File: config.mk
export PLATFORM = asap7
export DESIGN_NAME = seg7_scan_decoder
export DESIGN_NICKNAME = d
export VERILOG_FILES = /design/src/rtl/seg7_pkg.sv /design/src/rtl/seg7_glyph_decode.sv /design/src/rtl/seg7_scan_decoder.sv
export SDC_FILE = /design/constraint.sdc
export NUM_CORES = 1
export LEC_CHECK = 0
export ABC_AREA = 0
export BUFFER_PORTS_ARGS = -buffer_cell BUFx2_ASAP7_75t_R
export CORE_MARGIN = 2
export CORE_UTILIZATION = 55
export CORNER = TC
export CTS_CLUSTER_SIZE = 30
export DETAILED_ROUTE_END_ITERATION = 6
export PLACE_DENSITY = 0.79
export SYNTH_ARGS = -nofsm -noshare
export SYNTH_HDL_FRONTEND = slang
export SYNTH_SLANG_ARGS = --single-unit
export TNS_END_PERCENT = 30
File: constraint.sdc
# times in ps, capacitances in fF
create_clock -name clk -period 645 [get_ports clk]
set_clock_uncertainty 10 [all_clocks]
set_input_delay 32.25 -clock clk [delete_from_list [all_inputs] [get_ports clk]]
set_output_delay 32.25 -clock clk [all_outputs]
set_load 10 [all_outputs]
File: src/rtl/seg7_pkg.sv
// rtl/seg7_pkg.sv - shared 7-segment bit order, glyph constants and hex-to-glyph table
//
// Purpose: one definition of the segment mapping, used by both the encoder and
//          the scan decoder so the two ends of the display bus cannot disagree.
// Contents: SEG_A..SEG_G  bit positions inside seg[6:0] ({a,b,c,d,e,f,g})
//           GLYPH_0..GLYPH_F  active-high segment patterns for hex digits
//           hex_to_glyph()    value -> pattern lookup
package seg7_pkg;

  localparam int SEG_A = 6;
  localparam int SEG_B = 5;
  localparam int SEG_C = 4;
  localparam int SEG_D = 3;
  localparam int SEG_E = 2;
  localparam int SEG_F = 1;
  localparam int SEG_G = 0;

  localparam logic [6:0] GLYPH_0 = 7'b1111110;
  localparam logic [6:0] GLYPH_1 = 7'b0110000;
  localparam logic [6:0] GLYPH_2 = 7'b1101101;
  localparam logic [6:0] GLYPH_3 = 7'b1111001;
  localparam logic [6:0] GLYPH_4 = 7'b0110011;
  localparam logic [6:0] GLYPH_5 = 7'b1011011;
  localparam logic [6:0] GLYPH_6 = 7'b1011111;
  localparam logic [6:0] GLYPH_7 = 7'b1110000;
  localparam logic [6:0] GLYPH_8 = 7'b1111111;
  localparam logic [6:0] GLYPH_9 = 7'b1111011;
  localparam logic [6:0] GLYPH_A = 7'b1110111;
  localparam logic [6:0] GLYPH_B = 7'b0011111;
  localparam logic [6:0] GLYPH_C = 7'b1001110;
  localparam logic [6:0] GLYPH_D = 7'b0111101;
  localparam logic [6:0] GLYPH_E = 7'b1001111;
  localparam logic [6:0] GLYPH_F = 7'b1000111;

  function automatic logic [6:0] hex_to_glyph(input logic [3:0] v);
    logic [6:0] g;
    case (v)
      4'h0:    g = GLYPH_0;
      4'h1:    g = GLYPH_1;
      4'h2:    g = GLYPH_2;
      4'h3:    g = GLYPH_3;
      4'h4:    g = GLYPH_4;
      4'h5:    g = GLYPH_5;
      4'h6:    g = GLYPH_6;
      4'h7:    g = GLYPH_7;
      4'h8:    g = GLYPH_8;
      4'h9:    g = GLYPH_9;
      4'hA:    g = GLYPH_A;
      4'hB:    g = GLYPH_B;
      4'hC:    g = GLYPH_C;
      4'hD:    g = GLYPH_D;
      4'hE:    g = GLYPH_E;
      default: g = GLYPH_F;
    endcase
    return g;
  endfunction

endpackage

File: src/rtl/seg7_glyph_decode.sv
// rtl/seg7_glyph_decode.sv - combinational 7-segment pattern to hex value decoder
//
// Purpose: reverse lookup of the shared glyph table.
// Ports:   seg_i    [6:0] segment pattern, {a,b,c,d,e,f,g}, active-high
//          legal_o        pattern is one of the sixteen hex glyphs
//          value_o  [3:0] decoded value (0 when not legal)
module seg7_glyph_decode
  import seg7_pkg::*;
(
  input  logic [6:0] seg_i,
  output logic       legal_o,
  output logic [3:0] value_o
);

  // All sixteen glyphs are distinct, so at most one table entry can match.
  always_comb begin
    legal_o = 1'b0;
    value_o = 4'h0;
    for (int v = 0; v < 16; v++) begin
      if (seg_i == hex_to_glyph(4'(v))) begin
        legal_o = 1'b1;
        value_o = 4'(v);
      end
    end
  end

endmodule

File: src/rtl/seg7_scan_decoder.sv
// rtl/seg7_scan_decoder.sv - multiplexed 7-segment bus monitor rebuilding per-digit values
//
// Purpose: samples {an,seg}; once a one-hot pattern has been identical for
//          STABLE consecutive clocks it is captured once into the selected digit.
// Ports:   clk        system clock, rising edge
//          rst_n      asynchronous active-low reset
//          seg  [6:0] segment lines {a,b,c,d,e,f,g}, active-high
//          an   [NDIG-1:0] digit enables, active-high, expected one-hot
//          digits [4*NDIG-1:0] decoded value per digit, digit i at [4i+3:4i]
//          dig_valid [NDIG-1:0] sticky: digit i has received a legal capture
//          upd        one-cycle pulse, legal capture written
//          err        one-cycle pulse, stable pattern was not a legal glyph
//          upd_idx    digit index of the current upd/err pulse
module seg7_scan_decoder
  import seg7_pkg::*;
#(
  parameter  int NDIG   = 4,
  parameter  int STABLE = 3,
  localparam int IDXW   = (NDIG > 1) ? $clog2(NDIG) : 1
) (
  input  logic                 clk,
  input  logic                 rst_n,
  input  logic [6:0]           seg,
  input  logic [NDIG-1:0]      an,
  output logic [4*NDIG-1:0]    digits,
  output logic [NDIG-1:0]      dig_valid,
  output logic                 upd,
  output logic                 err,
  output logic [IDXW-1:0]      upd_idx
);

  localparam int             CW        = $clog2(STABLE + 1);
  localparam logic [CW-1:0]  CNT_SAT   = CW'(STABLE);
  localparam logic [CW-1:0]  CNT_CAPT  = CW'(STABLE - 1);

  logic [NDIG+6:0]   samp_q, samp_d;
  logic [CW-1:0]     cnt_q, cnt_d;
  logic [4*NDIG-1:0] digits_q, digits_d;
  logic [NDIG-1:0]   dig_valid_q, dig_valid_d;
  logic              upd_q, upd_d;
  logic              err_q, err_d;
  logic [IDXW-1:0]   upd_idx_q, upd_idx_d;

  logic              onehot;
  logic              same;
  logic              capture;
  logic [IDXW-1:0]   idx;
  logic              legal;
  logic [3:0]        value;

  seg7_glyph_decode u_decode (
    .seg_i   (seg),
    .legal_o (legal),
    .value_o (value)
  );

  assign onehot  = (an != '0) && ((an & (an - 1'b1)) == '0);
  assign same    = ({an, seg} == samp_q);
  // cnt saturates at STABLE, so the STABLE-1 compare fires only once per run.
  assign capture = onehot && same && (cnt_q == CNT_CAPT);

  always_comb begin
    idx = '0;
    for (int i = 0; i < NDIG; i++) begin
      if (an[i]) idx = IDXW'(i);
    end
  end

  always_comb begin
    samp_d      = {an, seg};
    cnt_d       = cnt_q;
    digits_d    = digits_q;
    dig_valid_d = dig_valid_q;
    upd_d       = 1'b0;
    err_d       = 1'b0;
    upd_idx_d   = upd_idx_q;

    if (!onehot) begin
      cnt_d = '0;
    end else if (same) begin
      cnt_d = (cnt_q == CNT_SAT) ? CNT_SAT : cnt_q + 1'b1;
    end else begin
      cnt_d = CW'(1);
    end

    if (capture) begin
      upd_idx_d = idx;
      if (legal) begin
        upd_d = 1'b1;
        for (int i = 0; i < NDIG; i++) begin
          if (an[i]) begin
            digits_d[4*i +: 4] = value;
            dig_valid_d[i]     = 1'b1;
          end
        end
      end else begin
        err_d = 1'b1;
      end
    end
  end

  always_ff @(posedge clk or negedge rst_n) begin
    if (!rst_n) begin
      samp_q      <= '0;
      cnt_q       <= '0;
      digits_q    <= '0;
      dig_valid_q <= '0;
      upd_q       <= 1'b0;
      err_q       <= 1'b0;
      upd_idx_q   <= '0;
    end else begin
      samp_q      <= samp_d;
      cnt_q       <= cnt_d;
      digits_q    <= digits_d;
      dig_valid_q <= dig_valid_d;
      upd_q       <= upd_d;
      err_q       <= err_d;
      upd_idx_q   <= upd_idx_d;
    end
  end

  assign digits    = digits_q;
  assign dig_valid = dig_valid_q;
  assign upd       = upd_q;
  assign err       = err_q;
  assign upd_idx   = upd_idx_q;

endmodule

==> metrics.md, run 1 <==
| Metric | Value |
|---|---|
| Yosys cell types | `30` |
| Latest clock arrival within the worst-skew pair | `52 ps` |
| Number of setup buffers added after CTS | `0` |
| Number of top-level pins | `37` |
| Area of all sequential standard cells | `14.0 um2` |
| Floorplan core area | `53.9 um2` |
| Synthesis-to-layout area growth | `19.3%` |
| Comb power frac | `16.9%` |
| Count of nets left with antenna violations after detail routing | `0` |
| Buffers from clock root to sink, at most | `2` |
| TNS Setup | `0 ps` |
| Final routed wire length divided by cell count | `1.58 um` |
| Antenna cell count | `0` |
| Startpoint Class | `flop` |
| Run status | `finished clean` |
| Slew Viols, Final | `0` |
| Post-placement cell area | `~35 um2` |
| Number of buffers inserted during clock tree synthesis | `5` |
| Number of global-route vias before repair | `around 1800` |
| Number of max-capacitance violations reported | `0` |
| Static power due to leakage | `0.0276 uW` |
| Count of port buffers added during placement | `36` |
| Classification of the worst-slack hold path | `in -> async` |
| Overflow left after global routing | `0` |
| Share of total power consumed by net switching | `29.9%` |
| Design Area, Final | `36.8 um2` |
| Worst Tran Pin Value | `between 150 and 200 ps` |
| Synthesized area per cell | `between 0.15 and 0.2 um2` |
| Final core utilization | `68.3%` |
| Sequential power share | `51.1%` |
| Number of rows created at floorplan | `27` |
| Wire length after detailed routing | `534 um` |
| Post-CTS sizing | `0` |
| Share of synthesized flip-flops with an asynchronous set or reset | `100%` |
| Total vias in the final route | `~2000` |
| Filler cells | `around 310` |
| Starting density of the core | `57.2%` |
| Fraction of final layout cells sized beyond drive strength 1 | `30.9%` |
| Multi-input gate area | `about 13 um2` |
| Max Clock Freq | `2860 MHz` |
| Sequential area share after synthesis | `45.5%` |
| Minimum clock period after layout | `350 ps` |
| # DRC | `0` |
| Cell Int Power | `76.9 uW` |
| Max FO, Critical Path | `24` |
| Number of DRC markers in iteration 0 | `59` |
| Unrepaired setup endpoints after global routing | `false` |
| CTS root buf | `BUFx2_ASAP7_75t_R` |
| Critical path capture point type | `flop` |
| Width of the die | `11.5 um` |
| Power density cells | `2980 nW/um2` |
| CTS Hold Bufs | `21` |
| Overall Global Routing Usage | `under 10%` |
| Nets@finish | `299` |
| Commonest cells after routing, fill and taps aside | `BUFx2_ASAP7_75t_R, INVx1_ASAP7_75t_R, DFFASRHQNx1_ASAP7_75t_R, TIEHIx1_ASAP7_75t_R, AND4x1_ASAP7_75t_R` |
| First-pass GRT wire length | `899 um` |
| Maximum number of pins on one net before global-route repair | `38` |
| CTS tree | `built` |
| Dominant register cell in the synthesized netlist | `DFFASRHQNx1_ASAP7_75t_R` |
| Sink count of the clock tree | `37` |
| WS Path Type | `reg -> reg` |
| Placed cell count | `310` |
| Total setup violations reported at the end of the flow | `0` |
| Data required time at the worst endpoint | `669 ps` |
| Clock slew seen by the registers of the worst setup and hold paths | `between 30 and 40 ps` |
| Commonest non-fill, non-tap cell in the layout | `BUFx2_ASAP7_75t_R` |
| Final cycle utilization of the critical path | `54.2%` |
| Number of failing hold endpoints at the final stage | `0` |
| Max rail drop VDD | `777 uV` |
| Final cell count without fillers | `339` |
| Remaining max-slew budget at the tightest pin | `46.3%` |
| Vias per inst | `5.96` |
| Htree depth | `2` |
| Cell area after synthesis | `slightly above 30 um2` |
| Full die area | `132 um2` |
| Routability Congestion | `around 0.53` |
| Length of the first detailed-routing pass in iterations | `4` |
| Portion of total power attributed to the clock network | `31.9%` |
| Number of standard cells after synthesis | `approximately 200` |
| Die Ht | `11.5 um` |
| HPWL after detailed placement | `405 um` |
| Reported net switching power | `32.8 uW` |
| Warnings, synthesis | `1` |
| Signal arrival time at the worst endpoint | `around 370 ps` |
| Number of synthesized register bits | `37` |
[stage by stage]
step / power [uW] / setup WS, ps / hold slack (ps)
after detailed placement: 74.2 / 284 / 38.4
after floorplan: 73.0 / 340 / 1.09
after CTS: 110 / 295 / 0.130
after global routing: 113 / 284 / 8.16
after global placement: 74.1 / 289 / 38.1
final: 110 / 295 / 4.92
[area by class of cell]
class	count	share of cell area, %
Clock buffer	6	1.54
Inverter	38	4.51
Multi-Input combinational cell	108	35.5
Sequential cell	37	38.1
Tap cell	54	4.28
Tie cell	37	4.40
Timing Repair Buffer	59	11.7
[path summary, 6_finish.rpt]
path	startpoint	slack, ps	cells past startpoint	endpoint
max in group asynchronous	rst_n	574	2	samp_q[3]
worst min register to register	dig_valid[1]	44	1	dig_valid[1]
worst max register to register	samp_q[1]	295	6	upd_idx[0]
min in group clk	seg[1]	17	3	samp_q[1]
worst max-delay path	samp_q[1]	295	6	upd_idx[0]
worst min-delay path	rst_n	5	2	samp_q[4]
[power groups by stage]
stage	Combinational, uW	Sequential, uW	Clock (uW)
final	18.6	56.1	35.1
after CTS	18.3	56.1	35.2
after floorplan	15.2	57.9	0
after global routing	19.6	56.1	37.1
after global placement	16.1	57.9	0
after detailed placement	16.2	58.0	0
[sequential cells by signal, indices dropped and copies added (netlist names)]
name / flops
dig_valid: 4
cnt_q: 2
upd_idx: 2
err: 1
digits: 16
upd: 1
samp_q: 11
[logic make-up after synthesis]
kind of cell / count (synthesis) / synth area share, %
simple gates: 68 / 24.9
buf+inv: 52 / 12.1
other cells: 1 / 0.142
compound gates: 27 / 10.3
xor+xnor: 13 / 7.14
flops: 37 / 45.5
[critical path: stages, from the launching register on]
cell	delay, ps
DFFASRHQNx1_ASAP7_75t_R	63
XOR2x2_ASAP7_75t_R	37
AND4x1_ASAP7_75t_R	29
AND5x1_ASAP7_75t_R	46
AND4x2_ASAP7_75t_R	87
INVx1_ASAP7_75t_R	40
AOI21x1_ASAP7_75t_R	18
[cell usage after synthesis, types with 2 or more instances]
cell	count	area, um2
NOR2x1_ASAP7_75t_R	5	0.437
NAND3x2_ASAP7_75t_R	4	1.17
AND2x2_ASAP7_75t_R	5	0.437
XOR2x1_ASAP7_75t_R	7	1.22
DFFASRHQNx1_ASAP7_75t_R	37	14.0
OR4x1_ASAP7_75t_R	3	0.306
OA211x2_ASAP7_75t_R	4	0.467
BUFx3_ASAP7_75t_R	3	0.262
AND3x1_ASAP7_75t_R	8	0.700
XOR2x2_ASAP7_75t_R	5	0.802
AND4x1_ASAP7_75t_R	24	2.45
BUFx6f_ASAP7_75t_R	4	0.583
OR3x1_ASAP7_75t_R	3	0.262
BUFx4f_ASAP7_75t_R	3	0.350
AOI21x1_ASAP7_75t_R	18	2.10
NAND2x1_ASAP7_75t_R	4	0.350
INVx1_ASAP7_75t_R	38	1.66
BUFx12f_ASAP7_75t_R	3	0.787
AND5x1_ASAP7_75t_R	6	0.700
AO221x1_ASAP7_75t_R	2	0.292
OA21x2_ASAP7_75t_R	2	0.204
NOR3x1_ASAP7_75t_R	2	0.321
[per-layer routing]
layer | part of all wire, % | routed length (um) | global-route usage, % | vias to the layer above
M2 | 38 | 203 | 11.5 | 1096
M5 | 3.4 | 18 | 1.63 | 0
M7 | 0 | 0 | 0 | -
M1 | - | - | - | 790
M3 | 49 | 260 | 9.82 | 115
M4 | 9.6 | 51 | 1.91 | 21
M6 | 0 | 0 | 0 | 0
Note: power is estimated with default switching activity, not from simulation.
==> run 2: changes to the inputs <==
- clock period: 645 -> 350 ps (I/O delays scaled with it)
==> run 2 against run 1 <==
  * First-iteration DRC count up 46%
  * Critical path depth up 1
  * Largest cell class unchanged
  * Combinational power up 91%
  * Sequential share of layout area down 0.80 points
  * Setup slack worse by 260 ps
  * Count of clock-buffer cells in the layout up 1
  * Fmax up 9.9%
  * Non-clock buffer count up 8
  * Largest power group unchanged
==> metrics.md, run 2 (same netlist as run 1, synthesis figures left out) <==
| Metric | Value |
|---|---|
| Fraction of final layout cells sized beyond drive strength 1 | `33.2% (+2.3 points)` |
| CTS tree | `built` |
| End of the worst register-to-register path | `dig_valid[0]` |
| Minimum clock period after layout | `318 ps (-31.5 ps)` |
| Worst Tran Pin Value | `165 ps (-6.53 ps)` |
| Slew Viols, Final | `0 (unchanged)` |
| Number of buffers inserted during clock tree synthesis | `5 (unchanged)` |
| Wire length after detailed routing | `543 um (+1.7%)` |
| HPWL after detailed placement | `402 um (-0.86%)` |
| CTS root buf | `BUFx2_ASAP7_75t_R` |
| R2r setup slk | `32 ps (-263 ps)` |
| Filler cells | `281 (-9.9%)` |
| Overflow left after global routing | `0 (unchanged)` |
| Width of the die | `11.5 um (unchanged)` |
| Area of all sequential standard cells | `14.0 um2 (unchanged)` |
| Number of failing hold endpoints at the final stage | `0 (unchanged)` |
| Synthesis-to-layout area growth | `21.9%` |
| # DRC | `0 (unchanged)` |
| Die Ht | `11.5 um (unchanged)` |
| First-pass GRT wire length | `927 um (+3.1%)` |
| Number of rows created at floorplan | `27 (unchanged)` |
| Max FO, Critical Path | `24 (unchanged)` |
| Power density cells | `5550 nW/um2 (+86%)` |
| Multi-input gate area | `13.1 um2 (unchanged)` |
| Reg-to-Reg Start | `samp_q[1]` |
| Remaining max-slew budget at the tightest pin | `48.3% (+2.0 points)` |
| Count of port buffers added during placement | `36 (unchanged)` |
| Commonest non-fill, non-tap cell in the layout | `BUFx2_ASAP7_75t_R` |
| Final core utilization | `69.7% (+1.5 points)` |
| Length of the first detailed-routing pass in iterations | `2 (-2)` |
| Endpoint with the worst hold slack | `samp_q[0]` |
| Latest clock arrival within the worst-skew pair | `53 ps (+2 ps)` |
| Nets@finish | `307 (+2.7%)` |
| Hold wc startpoint | `seg[0]` |
| Classification of the worst-slack hold path | `in -> reg` |
| Total vias in the final route | `2053 (+1.5%)` |
| Post-CTS sizing | `0 (unchanged)` |
| TNS Setup | `0 ps (unchanged)` |
| Count of nets left with antenna violations after detail routing | `0 (unchanged)` |
| Max stage delay cell, worst path | `DFFASRHQNx1_ASAP7_75t_R` |
| Startpoint Class | `flop` |
| Max stage delay on crit path | `64 ps (-23 ps)` |
| Depth of the worst hold-timing path | `3` |
| Starting density of the core | `57.2% (unchanged)` |
| WS Path Type | `reg -> reg` |
| Routability Congestion | `0.541 (+1.9%)` |
| Static power due to leakage | `0.0286 uW (+3.6%)` |
| Run status | `finished clean` |
| Maximum number of pins on one net before global-route repair | `38 (unchanged)` |
| Commonest cells after routing, fill and taps aside | `BUFx2_ASAP7_75t_R, INVx1_ASAP7_75t_R, DFFASRHQNx1_ASAP7_75t_R, TIEHIx1_ASAP7_75t_R, AND4x1_ASAP7_75t_R` |
| Max Clock Freq | `3140 MHz (+9.9%)` |
| Final cycle utilization of the critical path | `90.9% (+37 points)` |
| Vias per inst | `5.88 (-1.4%)` |
| Max rail drop VDD | `1510 uV (+94%)` |
| Number of DRC markers in iteration 0 | `86 (+46%)` |
| Buffers from clock root to sink, at most | `2 (unchanged)` |
| Number of flip-flops in the largest register | `16 (unchanged)` |
| Final routed wire length divided by cell count | `1.56 um (-1.2%)` |
| Clock slew seen by the registers of the worst setup and hold paths | `35 ps (+5 ps)` |
| Number of top-level pins | `37 (unchanged)` |
| Number of global-route vias before repair | `1895 (+4.7%)` |
| Overall Global Routing Usage | `5.24% (+0.14 points)` |
| Signal arrival time at the worst endpoint | `343 ps (-31 ps)` |
| FF-to-FF path depth | `7 (+1)` |
| Antenna cell count | `0 (unchanged)` |
| Critical path capture point type | `flop` |
| Sink count of the clock tree | `37 (unchanged)` |
| Unrepaired setup endpoints after global routing | `false` |
| Full die area | `132 um2 (unchanged)` |
| Total setup violations reported at the end of the flow | `0 (unchanged)` |
| Number of max-capacitance violations reported | `0 (unchanged)` |
| Critical path cell sequence | `XOR2x2 -> AND4x1 -> AND5x1 -> AND4x2 -> BUFx6f -> NAND3x2 -> NAND2x1` |
| Htree depth | `2 (unchanged)` |
| Data required time at the worst endpoint | `374 ps (-294 ps)` |
| Floorplan core area | `53.9 um2 (unchanged)` |
==> run 2: cell count changes in the layout (fill, tap and decap cells not counted), sizes merged <==
cell / previous run / this run
BUF: 65 / 74
INV: 38 / 39
==> run 2: worst max path at each step <==
stage / slack, ps / end / startpoint
finish: 32 / dig_valid[0] / samp_q[1]
global placement: 23 / digits[9] / seg[0]
global route: 21 / upd_idx[1] / samp_q[1]
CTS: 30 / upd_idx[1] / samp_q[1]
detailed placement: 20 / digits[6] / seg[0]
floorplan: 45 / dig_valid[0] / samp_q[1]
==> run 2: routing by layer <==
layer / routed length, um / vias to the layer above / track usage, %
M4: 53 / 21 / 2.00
M2: 201 / 1105 / 11.6
M5: 16 / 0 / 1.56
M1: - / 813 / -
M3: 272 / 114 / 10.4
M6: 0 / 0 / 0
M7: 0 / - / 0
==> run 2: layout make-up <==
cell class	count	share of cell area, %
tap	54	4.19
tie	37	4.30
clock inverter	1	0.194
inverter	38	4.42
multi-input combinational	108	34.7
clock buffer	7	1.63
sequential	37	37.3
timing repair buffer	67	13.2
==> run 2: timing repair <==
| action | in CTS | in global routing |
|---|---|---|
| setup buffers | 0 | 0 |
| hold endpoints to repair | 56 | 2 |
| hold buffers | 27 | 2 |
==> run 2: through the flow <==
step	area [um2]	power (uW)	hold WS, ps	worst slack [ps]	std cells
final	37.6	209	1.67	31.9	349
after global routing	37.6	215	0.0474	21.3	349
after CTS	37.5	209	0.0288	30.5	347
after detailed placement	34.8	137	23.9	19.9	312
after global placement	34.8	136	23.5	23.3	312
after floorplan	32.4	135	-13.7	44.7	234
==> run 2: critical path, delay by kind of cell (launching register included) <==
family / cells / cell delay, ps
XOR/XNOR: 1 / 37
buffers and inverters: 1 / 30
flip-flops: 1 / 64
AND/OR/NAND/NOR: 5 / 153
==> run 2: report_power, final <==
| part | total (uW) | internal (uW) | leakage [uW] | switching [uW] |
|---|---|---|---|---|
| sequential | 103 | 102 | 0.00714 | 1.31 |
| clock | 69.8 | 28.0 | 0.000725 | 41.7 |
| combinational | 35.6 | 14.2 | 0.0207 | 21.4 |
